`config.mk`:
```
export PLATFORM = asap7
export DESIGN_NAME = m_pcpi_arbiter_flat
export DESIGN_NICKNAME = d
export VERILOG_FILES = /design/src/rtl/m_definitions.sv /design/src/rtl/m_pcpi_arbiter_if.sv /design/src/rtl/m_rr_grant2.sv /design/src/rtl/m_pcpi_arbiter.sv /design/src/flat_wrapper.sv
export SDC_FILE = /design/constraint.sdc
export NUM_CORES = 1
export LEC_CHECK = 0
export ABC_CLOCK_PERIOD_IN_PS = 320
export BUFFER_PORTS_ARGS = -buffer_cell BUFx2_ASAP7_75t_R
export CORE_MARGIN = 0.5
export CORE_UTILIZATION = 44
export CORNER = TC
export CTS_CLUSTER_DIAMETER = 15
export DETAILED_ROUTE_END_ITERATION = 16
export PLACE_DENSITY = 0.79
export SYNTH_ARGS = -nofsm -noshare
export SYNTH_HDL_FRONTEND = slang
export SYNTH_SLANG_ARGS = --single-unit
```
`constraint.sdc`:
```
# times in ps, capacitances in fF
create_clock -name clk -period 320 [get_ports clk]
set_input_delay 48 -clock clk [delete_from_list [all_inputs] [get_ports clk]]
set_output_delay 48 -clock clk [all_outputs]
set_load 0.5 [all_outputs]
```
`src/rtl/m_definitions.sv`:
```
// Shared M-extension definitions.
// Holds the R-type opcode/funct7 constants for RV32M, instruction field
// getters, the M-instruction classifier and the PCPI arbiter state enum.
package m_definitions;

    localparam logic [6:0] OPCODE_OP     = 7'b0110011;
    localparam logic [6:0] FUNCT7_MULDIV = 7'b0000001;

    typedef enum logic [1:0] {
        ARB_IDLE = 2'd0,
        ARB_BUSY = 2'd1,
        ARB_RESP = 2'd2
    } arb_state_e;

    // Getters mask/shift the whole word before truncating.
    function automatic logic [6:0] insn_opcode(input logic [31:0] insn);
        return 7'(insn & 32'h0000_007F);
    endfunction

    function automatic logic [6:0] insn_funct7(input logic [31:0] insn);
        return 7'(insn >> 25);
    endfunction

    function automatic logic is_m_insn(input logic [31:0] insn);
        return (insn_opcode(insn) == OPCODE_OP) && (insn_funct7(insn) == FUNCT7_MULDIV);
    endfunction

endpackage

```
`src/rtl/m_pcpi_arbiter_if.sv`:
```
// Bus bundle for the PCPI arbiter.
// Carries two requester channels (req0_*, req1_*) and the PCPI channel to
// the shared M unit.
//   master : arbiter view (takes requests and unit replies, drives results
//            and the pcpi request)
//   slave  : environment view (requesters plus M unit)
interface m_pcpi_arbiter_if;

    logic        req0_valid, req0_ready, req0_wr, req0_busy;
    logic [31:0] req0_insn, req0_rs1, req0_rs2, req0_rd;
    logic        req1_valid, req1_ready, req1_wr, req1_busy;
    logic [31:0] req1_insn, req1_rs1, req1_rs2, req1_rd;

    logic        pcpi_valid;
    logic [31:0] pcpi_insn, pcpi_rs1, pcpi_rs2;
    logic        pcpi_ready, pcpi_wr, pcpi_busy;
    logic [31:0] pcpi_rd;

    modport master (
        input  req0_valid, req0_insn, req0_rs1, req0_rs2,
        input  req1_valid, req1_insn, req1_rs1, req1_rs2,
        output req0_ready, req0_wr, req0_rd, req0_busy,
        output req1_ready, req1_wr, req1_rd, req1_busy,
        output pcpi_valid, pcpi_insn, pcpi_rs1, pcpi_rs2,
        input  pcpi_ready, pcpi_wr, pcpi_rd, pcpi_busy
    );

    modport slave (
        output req0_valid, req0_insn, req0_rs1, req0_rs2,
        output req1_valid, req1_insn, req1_rs1, req1_rs2,
        input  req0_ready, req0_wr, req0_rd, req0_busy,
        input  req1_ready, req1_wr, req1_rd, req1_busy,
        input  pcpi_valid, pcpi_insn, pcpi_rs1, pcpi_rs2,
        output pcpi_ready, pcpi_wr, pcpi_rd, pcpi_busy
    );

endinterface

```
`src/rtl/m_rr_grant2.sv`:
```
// Two-way round-robin grant.
// Ports: req[1:0] requests, last = index granted last time,
//        grant[1:0] one-hot grant (zero when no request).
module m_rr_grant2 (
    input  logic [1:0] req,
    input  logic       last,
    output logic [1:0] grant
);

    always_comb begin
        grant = req;
        // On a tie, the requester that was not served last wins.
        if (req == 2'b11)
            grant = last ? 2'b01 : 2'b10;
    end

endmodule

```
`src/rtl/m_pcpi_arbiter.sv`:
```
// PCPI arbiter: shares one M unit between two requesters.
// Ports: clk, resetn (synchronous, active-high),
//        bus (master modport: requester channels + PCPI channel),
//        err_timeout (one-cycle pulse when the unit fails to answer in time).
// Eligible M instructions go through BUSY to the unit. Any other valid
// request is answered directly with wr=0, rd=0. A requester that drops
// valid while its transaction is in BUSY gets no ready pulse.
module m_pcpi_arbiter
    import m_definitions::*;
#(
    parameter int TIMEOUT_CYCLES = 64
) (
    input  logic              clk,
    input  logic              resetn,
    m_pcpi_arbiter_if.master  bus,
    output logic              err_timeout
);

    localparam int TW = $clog2(TIMEOUT_CYCLES) + 1;

    arb_state_e  state_q, state_d;
    logic        last_q, gnt_q, flush_q, wr_q, err_q;
    logic [TW-1:0] timer_q;
    logic [31:0] insn_q, rs1_q, rs2_q, rd_q;

    logic [1:0]  vld, elig, rr_req, rr_gnt;
    logic        gnt_idx, gnt_valid, timeout, resp_ok;

    assign vld  = {bus.req1_valid, bus.req0_valid};
    assign elig = {bus.req1_valid && is_m_insn(bus.req1_insn),
                   bus.req0_valid && is_m_insn(bus.req0_insn)};
    // M requests take priority; otherwise arbitrate among plain requests.
    assign rr_req = (|elig) ? elig : vld;

    m_rr_grant2 u_rr (
        .req   (rr_req),
        .last  (last_q),
        .grant (rr_gnt)
    );

    assign gnt_idx   = rr_gnt[1];
    assign gnt_valid = gnt_q ? bus.req1_valid : bus.req0_valid;
    assign timeout   = (timer_q == TW'(TIMEOUT_CYCLES - 1));

    always_comb begin
        state_d = state_q;
        case (state_q)
            ARB_IDLE: begin
                if (|elig)      state_d = ARB_BUSY;
                else if (|vld)  state_d = ARB_RESP;
            end
            ARB_BUSY: if (bus.pcpi_ready || timeout) state_d = ARB_RESP;
            ARB_RESP: state_d = ARB_IDLE;
            default:  state_d = ARB_IDLE;
        endcase
    end

    always_ff @(posedge clk) begin
        if (resetn) begin
            state_q <= ARB_IDLE;
            last_q  <= 1'b1;
            gnt_q   <= 1'b0;
            flush_q <= 1'b0;
            wr_q    <= 1'b0;
            err_q   <= 1'b0;
            timer_q <= '0;
            insn_q  <= '0;
            rs1_q   <= '0;
            rs2_q   <= '0;
            rd_q    <= '0;
        end else begin
            state_q <= state_d;
            err_q   <= 1'b0;
            case (state_q)
                ARB_IDLE: if (|vld) begin
                    gnt_q   <= gnt_idx;
                    last_q  <= gnt_idx;
                    flush_q <= 1'b0;
                    timer_q <= '0;
                    wr_q    <= 1'b0;
                    rd_q    <= '0;
                    if (|elig) begin
                        insn_q <= gnt_idx ? bus.req1_insn : bus.req0_insn;
                        rs1_q  <= gnt_idx ? bus.req1_rs1  : bus.req0_rs1;
                        rs2_q  <= gnt_idx ? bus.req1_rs2  : bus.req0_rs2;
                    end
                end
                ARB_BUSY: begin
                    timer_q <= timer_q + 1'b1;
                    // Requester withdrew: let the unit finish, drop the result.
                    if (!gnt_valid) flush_q <= 1'b1;
                    if (bus.pcpi_ready) begin
                        wr_q <= bus.pcpi_wr;
                        rd_q <= bus.pcpi_rd;
                    end else if (timeout) begin
                        wr_q  <= 1'b0;
                        rd_q  <= '0;
                        err_q <= 1'b1;
                    end
                end
                default: ;
            endcase
        end
    end

    assign resp_ok = (state_q == ARB_RESP) && !flush_q;

    assign bus.req0_ready = resp_ok && !gnt_q && bus.req0_valid;
    assign bus.req1_ready = resp_ok &&  gnt_q && bus.req1_valid;
    assign bus.req0_wr    = bus.req0_ready && wr_q;
    assign bus.req1_wr    = bus.req1_ready && wr_q;
    assign bus.req0_rd    = bus.req0_ready ? rd_q : 32'd0;
    assign bus.req1_rd    = bus.req1_ready ? rd_q : 32'd0;
    assign bus.req0_busy  = bus.req0_valid && !bus.req0_ready;
    assign bus.req1_busy  = bus.req1_valid && !bus.req1_ready;

    assign bus.pcpi_valid = (state_q == ARB_BUSY);
    assign bus.pcpi_insn  = insn_q;
    assign bus.pcpi_rs1   = rs1_q;
    assign bus.pcpi_rs2   = rs2_q;
    assign err_timeout    = err_q;

    // pcpi_busy is monitored only; grant bit 0 is implied by bit 1.
    logic unused_sig;
    assign unused_sig = ^{bus.pcpi_busy, rr_gnt[0]};

endmodule

```
`src/flat_wrapper.sv`:
```
// flat-port wrapper written by rule: the top's interface ports become plain ports
module m_pcpi_arbiter_flat import m_definitions::*;
#(
    parameter int TIMEOUT_CYCLES = 64
)
  (clk, resetn, err_timeout, bus_req0_valid, bus_req0_insn, bus_req0_rs1, bus_req0_rs2, bus_req1_valid, bus_req1_insn, bus_req1_rs1, bus_req1_rs2, bus_req0_ready, bus_req0_wr, bus_req0_rd, bus_req0_busy, bus_req1_ready, bus_req1_wr, bus_req1_rd, bus_req1_busy, bus_pcpi_valid, bus_pcpi_insn, bus_pcpi_rs1, bus_pcpi_rs2, bus_pcpi_ready, bus_pcpi_wr, bus_pcpi_rd, bus_pcpi_busy);
  m_pcpi_arbiter_if bus_i ();
  input  logic clk;
  input  logic resetn;
  output logic err_timeout;
  input wire logic [$bits(bus_i.req0_valid)-1:0] bus_req0_valid;
  input wire logic [$bits(bus_i.req0_insn)-1:0] bus_req0_insn;
  input wire logic [$bits(bus_i.req0_rs1)-1:0] bus_req0_rs1;
  input wire logic [$bits(bus_i.req0_rs2)-1:0] bus_req0_rs2;
  input wire logic [$bits(bus_i.req1_valid)-1:0] bus_req1_valid;
  input wire logic [$bits(bus_i.req1_insn)-1:0] bus_req1_insn;
  input wire logic [$bits(bus_i.req1_rs1)-1:0] bus_req1_rs1;
  input wire logic [$bits(bus_i.req1_rs2)-1:0] bus_req1_rs2;
  output wire logic [$bits(bus_i.req0_ready)-1:0] bus_req0_ready;
  output wire logic [$bits(bus_i.req0_wr)-1:0] bus_req0_wr;
  output wire logic [$bits(bus_i.req0_rd)-1:0] bus_req0_rd;
  output wire logic [$bits(bus_i.req0_busy)-1:0] bus_req0_busy;
  output wire logic [$bits(bus_i.req1_ready)-1:0] bus_req1_ready;
  output wire logic [$bits(bus_i.req1_wr)-1:0] bus_req1_wr;
  output wire logic [$bits(bus_i.req1_rd)-1:0] bus_req1_rd;
  output wire logic [$bits(bus_i.req1_busy)-1:0] bus_req1_busy;
  output wire logic [$bits(bus_i.pcpi_valid)-1:0] bus_pcpi_valid;
  output wire logic [$bits(bus_i.pcpi_insn)-1:0] bus_pcpi_insn;
  output wire logic [$bits(bus_i.pcpi_rs1)-1:0] bus_pcpi_rs1;
  output wire logic [$bits(bus_i.pcpi_rs2)-1:0] bus_pcpi_rs2;
  input wire logic [$bits(bus_i.pcpi_ready)-1:0] bus_pcpi_ready;
  input wire logic [$bits(bus_i.pcpi_wr)-1:0] bus_pcpi_wr;
  input wire logic [$bits(bus_i.pcpi_rd)-1:0] bus_pcpi_rd;
  input wire logic [$bits(bus_i.pcpi_busy)-1:0] bus_pcpi_busy;
  assign bus_i.req0_valid = bus_req0_valid;
  assign bus_i.req0_insn = bus_req0_insn;
  assign bus_i.req0_rs1 = bus_req0_rs1;
  assign bus_i.req0_rs2 = bus_req0_rs2;
  assign bus_i.req1_valid = bus_req1_valid;
  assign bus_i.req1_insn = bus_req1_insn;
  assign bus_i.req1_rs1 = bus_req1_rs1;
  assign bus_i.req1_rs2 = bus_req1_rs2;
  assign bus_req0_ready = bus_i.req0_ready;
  assign bus_req0_wr = bus_i.req0_wr;
  assign bus_req0_rd = bus_i.req0_rd;
  assign bus_req0_busy = bus_i.req0_busy;
  assign bus_req1_ready = bus_i.req1_ready;
  assign bus_req1_wr = bus_i.req1_wr;
  assign bus_req1_rd = bus_i.req1_rd;
  assign bus_req1_busy = bus_i.req1_busy;
  assign bus_pcpi_valid = bus_i.pcpi_valid;
  assign bus_pcpi_insn = bus_i.pcpi_insn;
  assign bus_pcpi_rs1 = bus_i.pcpi_rs1;
  assign bus_pcpi_rs2 = bus_i.pcpi_rs2;
  assign bus_i.pcpi_ready = bus_pcpi_ready;
  assign bus_i.pcpi_wr = bus_pcpi_wr;
  assign bus_i.pcpi_rd = bus_pcpi_rd;
  assign bus_i.pcpi_busy = bus_pcpi_busy;
  m_pcpi_arbiter #(.TIMEOUT_CYCLES(TIMEOUT_CYCLES)) u_core (.clk(clk), .resetn(resetn), .bus(bus_i), .err_timeout(err_timeout));
endmodule
```
==> results of run 1 <==
[cell type report]
type                       instances  share of cell area, %
timing repair buffer             509                   27.0
sequential                       142                   28.3
tap                              114                   2.27
clock inverter                    12                   1.26
multi-input combinational        508                   33.8
inverter                         157                   4.72
clock buffer                      20                   2.70
[cells by family after synthesis]
kind of cell	after synthesis	share of synthesized area [%]
buffers and inverters	231	13.9
AND/OR/NAND/NOR	443	39.3
AO/OA/AOI/OAI	65	7.48
flip-flops	142	39.3
[through the flow]
step,cells,TNS [ps]
floorplan,881,0
global placement,1359,-2188
detailed placement,1359,-2277
CTS,1452,-1296
global route,1462,-2083
finish,1462,-1250
[power by group through the flow]
stage	registers, W	logic, W	clock network (W)
floorplan	0.000546	0.0000429	0
CTS	0.000528	0.000114	0.000523
global route	0.000527	0.000122	0.000541
finish	0.000528	0.000117	0.000518
global placement	0.000546	0.000100	0
detailed placement	0.000546	0.000100	0
[placed cells by master (no fill, tap or decap), types with 16 or more instances in the layout]
| cell type | synthesis | layout |
|---|---|---|
| BUFx2 | 35 | 447 |
| OR3x1 | 171 | 170 |
| INVx1 | 156 | 154 |
| DFFHQNx1 | 142 | 142 |
| NAND2x1 | 87 | 86 |
| AND4x2 | 82 | 82 |
| NOR2x1 | 69 | 69 |
| BUFx3 | 27 | 38 |
| AO22x1 | 33 | 33 |
| BUFx6f | 2 | 24 |
| BUFx10 | 0 | 16 |
[worst max-delay path, delay by kind of cell, from the launching register on]
kind                   cells  cell delay, ps
and+or+nand+nor            3              92
buffers and inverters      4              69
DFF                        1              53
[metal layers]
| metal | up-vias | GRT usage, % |
|---|---|---|
| M1 | 3817 | - |
| M6 | 0 | 0 |
| M7 | - | 0 |
| M3 | 721 | 22.2 |
| M5 | 6 | 3.79 |
| M2 | 4681 | 24.8 |
| M4 | 226 | 6.66 |
[worst paths after layout]
| path | slack (ps) | startpoint | endpoint | cells past startpoint |
|---|---|---|---|---|
| worst min register to register | 54 | u_core.bus.pcpi_insn[4] | u_core.bus.pcpi_insn[4] | 1 |
| worst max-delay path | -26 | u_core.state_q[1] | bus_req1_busy | 7 |
| worst max register to register | 24 | u_core.timer_q[0] | u_core.rd_q[13] | 7 |
| worst min-delay path | 4 | bus_pcpi_rd[22] | u_core.rd_q[22] | 3 |
[sequential cells by signal, summed over array words and instances, names as in the netlist]
register              flops
u_core.last_q             1
u_core.timer_q            7
u_core.rd_q              32
u_core.state_q            2
u_core.err_timeout        1
u_core.bus.pcpi_rs2      32
u_core.gnt_q              1
u_core.bus.pcpi_insn     32
u_core.bus.pcpi_rs1      32
u_core.flush_q            1
u_core.wr_q               1
[what timing repair did]
action	in CTS	in global routing
setup buffers	1	0
setup endpoints to repair	68	69
hold buffers	58	10
hold endpoints to repair	35	10
gates resized for setup	34	1
cloned	2	0
pin swaps	0	1
==> impl_results.md, run 1 <==
- Core Footprint: 237 µm²
- Syn Area/Cell: 0.120 µm²
- CTS tree: done
- Sw frac: 25.2%
- Synth area leaders: DFFHQNx1 39%, OR3x1 14%, AND4x2 9.1%
- Final #Nets: 1566
- Syn Inst Count: 881
- Normalized max-slew margin: 64.5%
- Initial detailed-routing violation count: 242
- Clock transition at the registers of the reported paths: 16 ps
- CTS Buf Count: 17
- CP max stage cell: DFFHQNx1
- M4 Routed Length: 412 µm
- Post-synthesis sequential area ratio: 39.3%
- Psw: 0.000293 W
- Chain of cells forming the critical path: INVx1 > AND3x1 > INVx1 > OR3x2 > BUFx3 > AND2x2 > BUFx2
- Clk root buf: BUFx4
- Synthesized Nets: 1112
- Htree depth: 4
- Yosys reg bits: 142
- CP dominant cell by count: INVx1
- CTS sink cnt: 142
- Synth cell count leaders: 171 x OR3x1, 156 x INVx1, 142 x DFFHQNx1
- Primary FF master, synth: DFFHQNx1
- IO Pins: 399
- WHS: 4.30 ps
- Placer Congestion: 0.574
- M3 wire len: 1.23 mm
- Max Slew Vio Count: 0
- Largest net degree at the start of global routing: 70
- Design area: 147 µm²
- First-pass GRT wire length: 4.10 mm
- Vias: 9451
- Die X: 16.5 µm
- Clock power frac: 44.5%
- Critical path capture point type: output port
- Average wire per standard cell: 1.85 µm
- CP required: 272 ps
- Mapped Area: 105 µm²
- Crit share post-route: 108%
- Row cnt: 57
- Failing checks: negative setup slack
- Drc violations: 0
- Post-synthesis cell type count: 27
- Worst min-delay path class: input port to register
- Top-count cell post-synth: OR3x1
- Post-synth top area cell: DFFHQNx1
- Final Util: 61.9%
- Pre-CTS WS: -33.0 ps
- DP Area: 135 µm²
- Worst skew pair latency: 83 ps
- Post-layout min period: 346 ps
- Reg power frac: 45.4%
- GRT overflow: 0
- Final hold vios: 0
- Crit Path Class: register to output port
- CTS Buffer Depth: 2
- Pint: 0.000869 W
- Run status: complete, but fails checks
- Startpoint types: register
- Vias in the first global route: 8739
- Router iterations before antenna repair: 4
- Die height: 16.5 µm
- Leakage Power: 147 nW
- Area occupied by multi-input gates: 49.5 µm²
- Share of layout cells above drive strength 1: 47.7%
- Max stage delay on crit path: 53 ps
- Initial Utilization: 44.5%
- Gr usage total: 11.7%
- Asr flop ratio synth: 0%
- M2 wire length: 909 µm
- Slew @ Worst Pin: 114 ps
- Layout area overhead: 38.9%
- Crit-path max FO: 4
- Worst EP arrival: 298 ps
- Tot Pwr: 0.00116 W
- Die area: 272 µm²
- Port Buffers: 397
- Final setup fails: 67
- Logic pwr share: 10.1%
- Antenna Cells: 0
- Power per Cell Area: 7930 mW/mm²
- Vias per inst: 6.46
- MaxCap Viol Count: 0
- Yosys top cell area share: 39.3%
- Detailed placer's ending HPWL: 1.95 mm
- Max Clk Rate: 2890 MHz
- Post-route ant nets: 0
- RSZ-0062 raised after global routing: true
- Worst setup margin: -26.3 ps
- Worst Clk Skew: 5.28 ps
- # fillers: 1213
- Register area: 41.4 µm²
- VDD IR max: 4580 µV
- Ys Warns: 1
- Post-Route WL: 2.70 mm
Note: power is estimated with default switching activity, not from simulation.
==> run 2: changes to the inputs <==
--- a/config.mk
+++ b/config.mk
@@ -8,11 +8,12 @@
 export ABC_CLOCK_PERIOD_IN_PS = 320
 export BUFFER_PORTS_ARGS = -buffer_cell BUFx2_ASAP7_75t_R
 export CORE_MARGIN = 0.5
-export CORE_UTILIZATION = 44
+export CORE_UTILIZATION = 41
 export CORNER = TC
 export CTS_CLUSTER_DIAMETER = 15
 export DETAILED_ROUTE_END_ITERATION = 16
-export PLACE_DENSITY = 0.79
+export PLACE_DENSITY = 0.75
+export SETUP_SLACK_MARGIN = 30.0
 export SYNTH_ARGS = -nofsm -noshare
 export SYNTH_HDL_FRONTEND = slang
 export SYNTH_SLANG_ARGS = --single-unit
==> run 2 against run 1 <==
Net effect: the run still ends with negative setup slack unresolved; sequential share of layout area decreased by 0.53 points; flip-flop and latch count unchanged; clock skew decreased by 0.46 ps; core utilization decreased by 3.2 points; hold slack about the same; maximum frequency decreased by 0.55%; combinational power about the same; final area increased by 1.9%; largest power group is now clock.
==> impl_results.md, run 2 (same netlist as run 1, synthesis figures left out) <==
- RSZ-0062 raised after global routing: true
- Worst Clk Skew: 4.82 ps
- Normalized max-slew margin: 55.9%
- Max Clk Rate: 2870 MHz
- CP dominant cell by count: INVx1
- Worst min-delay path class: input port to register
- Worst setup margin: -28.2 ps
- Uppermost layer routed: M5
- Psw: 0.000293 W
- GRT overflow: 0
- Leakage Power: 153 nW
- M4 Routed Length: 390 µm
- Final #Nets: 1572
- Run status: complete, but fails checks
- Core Footprint: 255 µm²
- Crit-path max FO: 8
- Post-route ant nets: 0
- WP buf/inv: 4
- CTS tree: done
- Power per Cell Area: 8130 mW/mm²
- Final hold vios: 0
- Failing checks: negative setup slack
- CTS sink cnt: 142
- MaxCap Viol Count: 0
- Clock power frac: 46.9%
- WHS: 4.35 ps
- Largest net degree at the start of global routing: 66
- Final Util: 58.7%
- M2 wire length: 920 µm
- Row cnt: 59
- Most frequent cells in the layout: 435 x BUFx2, 170 x OR3x1, 151 x INVx1, 142 x DFFHQNx1, 82 x AND4x2
- Vias: 9448
- VDD IR max: 3710 µV
- Die height: 17.0 µm
- Share of layout cells above drive strength 1: 49.3%
- Port Buffers: 397
- Critical path capture point type: output port
- Max Slew Vio Count: 0
- Vias in the first global route: 9179
- Post-Route WL: 2.76 mm
- Max stage delay on crit path: 53 ps
- Detailed placer's ending HPWL: 2.02 mm
- Slew @ Worst Pin: 141 ps
- CTS Buf Count: 17
- Commonest non-fill, non-tap cell in the layout: BUFx2
- Drc violations: 0
- Critical path's top delay family: simple AND/OR/NAND/NOR gates
- CP max stage cell: DFFHQNx1
- Worst skew pair latency: 84 ps
- CP required: 272 ps
- Htree depth: 4
- Antenna Cells: 0
- Average wire per standard cell: 1.87 µm
- First-pass GRT wire length: 4.19 mm
- Clk root buf: BUFx4
- IO Pins: 399
- Design area: 149 µm²
- Placer Congestion: 0.596
- Die area: 290 µm²
- Crit Path Class: register to output port
- Chain of cells forming the critical path: INVx1 > AND3x1 > INVx1 > OR3x2 > BUFx6f > NOR2x1 > BUFx2
- Gr usage total: 11.2%
- Die X: 17.0 µm
- Initial Utilization: 41.4%
- Sw frac: 24.1%
- Router iterations before antenna repair: 4
- Initial detailed-routing violation count: 221
- Final setup fails: 69
- Vias per inst: 6.42
- Clock transition at the registers of the reported paths: 16 ps
- M3 wire len: 1.28 mm
- Register-to-Register Setup Slack: 39 ps
- DP Area: 136 µm²
- Layout area overhead: 41.6%
- Pint: 0.000921 W
- Reg power frac: 43.5%
- Post-layout min period: 348 ps
- Logic pwr share: 9.7%
- Worst EP arrival: 300 ps
- CTS Buffer Depth: 2
- Startpoint types: register
- Crit share post-route: 109%
## run 2: changes by cell type in the layout (fill, tap and decap cells not counted), sizes merged
cell     before  now
INV         166  165
CKINVDC       3    2
BUF         529  537
## run 2: stage by stage
| stage | setup slack (ps) | cells | power, W | TNS (ps) |
|---|---|---|---|---|
| floorplan | 5.77 | 881 | 0.000590 | 0 |
| finish | -28.2 | 1472 | 0.00121 | -1379 |
| CTS | -28.5 | 1467 | 0.00122 | -1420 |
| global route | -41.9 | 1472 | 0.00124 | -2334 |
| detailed placement | -36.6 | 1367 | 0.000645 | -2887 |
| global placement | -35.3 | 1367 | 0.000645 | -2771 |
## run 2: final cells by class
| class | instances | area (µm²) |
|---|---|---|
| clock buffers | 22 | 4.72 |
| clock inverters | 10 | 1.50 |
| well taps | 118 | 3.44 |
| inverters | 157 | 7.03 |
| flip-flops and latches | 142 | 41.4 |
| repair buffers | 515 | 40.8 |
| multi-input cells | 508 | 50.5 |
| fillers | 1285 | 105 |
## run 2: final timing paths
kind                            startpoint                  endpoint  cells after the start
setup / recovery         u_core.state_q[1]           bus_req1_rd[13]                      7
hold / removal             bus_pcpi_rd[24]           u_core.rd_q[24]                      3
setup reg to reg         u_core.state_q[1]  u_core.bus.pcpi_insn[30]                      7
hold reg to reg   u_core.bus.pcpi_insn[25]  u_core.bus.pcpi_insn[25]                      1
## run 2: power by group through the flow
stage,registers [W],clock network (W),logic (W)
floorplan,0.000546,0,0.0000437
global placement,0.000546,0,0.0000993
detailed placement,0.000546,0,0.0000993
CTS,0.000528,0.000575,0.000115
global route,0.000527,0.000591,0.000122
finish,0.000528,0.000569,0.000117
## run 2: worst register-to-register path, delay by kind of cell, from the launching register on
kind            cells  stage delay (ps)
flops               1               53
compound gates      1               26
simple gates        2               44
buf+inv             4              144
## run 2: routing by layer
metal  track usage [%]  vias to the layer above
M1                   -                     3829
M2                22.6                     4682
M3                21.9                      705
M4                6.53                      232
M5                3.98                        0
M6                   0                        0
M7                   0                        -
## run 2: what timing repair did
action,in CTS,in global routing
gates cloned,2,1
endpoints found under the hold margin,36,2
hold buffers,65,2
setup buffers,1,2
pin swaps,0,2
gates resized for setup,29,31
setup endpoints to repair,71,71
==> run 3: changes to the inputs <==
--- a/config.mk
+++ b/config.mk
@@ -6,13 +6,13 @@
 export NUM_CORES = 1
 export LEC_CHECK = 0
 export ABC_CLOCK_PERIOD_IN_PS = 320
-export BUFFER_PORTS_ARGS = -buffer_cell BUFx2_ASAP7_75t_R
 export CORE_MARGIN = 0.5
-export CORE_UTILIZATION = 41
+export CORE_UTILIZATION = 50
 export CORNER = TC
 export CTS_CLUSTER_DIAMETER = 15
 export DETAILED_ROUTE_END_ITERATION = 16
-export PLACE_DENSITY = 0.75
+export DONT_BUFFER_PORTS = 1
+export PLACE_DENSITY = 0.7
 export SETUP_SLACK_MARGIN = 30.0
 export SYNTH_ARGS = -nofsm -noshare
 export SYNTH_HDL_FRONTEND = slang
==> run 3 against run 2 <==
Net effect: the flow still finishes with violations (negative setup slack); first-iteration DRC count fell by 43%; routed wire length is 2.0% higher; largest power group unchanged; clock power down 7.0%; combinational power barely moved; power down 3.1%; largest cell class unchanged.
==> impl_results.md, run 3 (same netlist as run 1, synthesis figures left out) <==
- Post-Route WL: 2.81 mm
- First-pass GRT wire length: 3.79 mm
- Die height: 15.5 µm
- Drc violations: 0
- Port Buffers: 0
- Worst min-delay path class: input port to register
- IO Pins: 399
- Final setup fails: 54
- Core Footprint: 207 µm²
- Max Clk Rate: 2950 MHz
- CTS sink cnt: 142
- Critical path capture point type: output port
- Slew @ Worst Pin: 161 ps
- Failing checks: negative setup slack
- Worst skew pair latency: 83 ps
- VDD IR max: 3520 µV
- Most frequent cells in the layout: 209 x BUFx2, 170 x OR3x1, 151 x INVx1, 141 x DFFHQNx1, 82 x AND4x2
- Initial Utilization: 50.9%
- Average wire per standard cell: 2.20 µm
- GRT overflow: 0
- # fillers: 931
- Largest net degree at the start of global routing: 53
- Gr usage total: 12.0%
- Crit share post-route: 106%
- Antenna Cells: 0
- Detailed placer's ending HPWL: 1.64 mm
- Leakage Power: 142 nW
- Clk root buf: BUFx4
- Vias in the first global route: 8169
- Die area: 241 µm²
- Commonest non-fill, non-tap cell in the layout: BUFx2
- Pre-CTS WS: -7.32 ps
- RSZ-0062 raised after global routing: true
- Vias per inst: 7.11
- Post-route ant nets: 0
- Post-layout min period: 339 ps
- Layout area overhead: 31.1%
- Non-Filler Instances: 1280
- Final hold vios: 0
- Worst EP arrival: 291 ps
- DP Cell Count: 944
- WHS: 7.05 ps
- Normalized max-slew margin: 49.6%
- Placer Congestion: 0.587
- Htree depth: 4
- CP required: 272 ps
- Worst Clk Skew: 4.78 ps
- CTS Buf Count: 17
- CTS Buffer Depth: 2
- Initial detailed-routing violation count: 126
- Vias: 9106
- Row cnt: 53
- Run status: complete, but fails checks
- Max Slew Vio Count: 0
- Worst setup margin: -19.2 ps
- Die X: 15.5 µm
- Router iterations before antenna repair: 4
- Crit Path Class: register to output port
- Startpoint types: register
- MaxCap Viol Count: 0
- CTS tree: done
- Power per Cell Area: 8510 mW/mm²
- Crit-path max FO: 17
- Share of layout cells above drive strength 1: 41.1%
- Clock transition at the registers of the reported paths: 17 ps
- Final #Nets: 1392
==> run 3: layout make-up <==
class,instances,area [µm²],area share [%]
sequential,142,41.4,30.0
clock inverter,12,1.63,1.18
clock buffer,20,4.08,2.95
multi-input combinational,508,50.1,36.2
tap,106,3.09,2.24
timing repair buffer,335,31.0,22.4
inverter,157,7.01,5.07
==> run 3: routing by layer <==
layer	global-route usage [%]	vias to the layer above	routed length, µm
M7	0	-	0
M6	0	0	0
M5	4.74	0	152
M4	7.44	225	411
M3	22.7	847	1360
M2	24.5	4565	887
M1	-	3469	-
==> run 3: through the flow <==
step	setup TNS (ps)	utilization, %	power, W	instance area (µm²)
final	-509	66.8	0.00118	138
after global routing	-1258	66.8	0.00120	138
after CTS	-585	61.2	0.00113	127
after detailed placement	-412	50.9	0.000590	105
after global placement	-287	50.9	0.000591	105
after floorplan	0	-	0.000590	106
==> run 3: critical path, stage by stage, from the launching register on <==
cell and delay, ps:
DFFHQNx2 61, INVx1 12, AND3x1 24, INVx1 10, OR3x2 46, BUFx6f 34
NOR2x1 16
==> run 3: path summary, 6_finish.rpt <==
path                           start                 endpoint  slack, ps  cells after the start
max                u_core.state_q[1]          bus_req1_rd[24]        -19                      6
min                  bus_req1_rs2[5]   u_core.bus.pcpi_rs2[5]          7                      3
max reg2reg            u_core.last_q  u_core.bus.pcpi_rs2[30]          6                     10
min reg2reg  u_core.bus.pcpi_insn[0]  u_core.bus.pcpi_insn[0]         54                      1
==> run 3: what timing repair did <==
| action | CTS | global route |
|---|---|---|
| gates cloned | 4 | 13 |
| setup endpoints to repair | 71 | 165 |
| setup buffers | 1 | 15 |
| gates resized for setup | 17 | 117 |
| pin swaps | 2 | 60 |
| endpoints found under the hold margin | 128 | 37 |
| hold buffers | 197 | 74 |
==> run 3: power by group <==
part	internal [W]	switching, W	total (W)
clock network	0.000288	0.000241	0.000529
logic	0.0000666	0.0000535	0.000120
registers	0.000528	0.000000902	0.000528
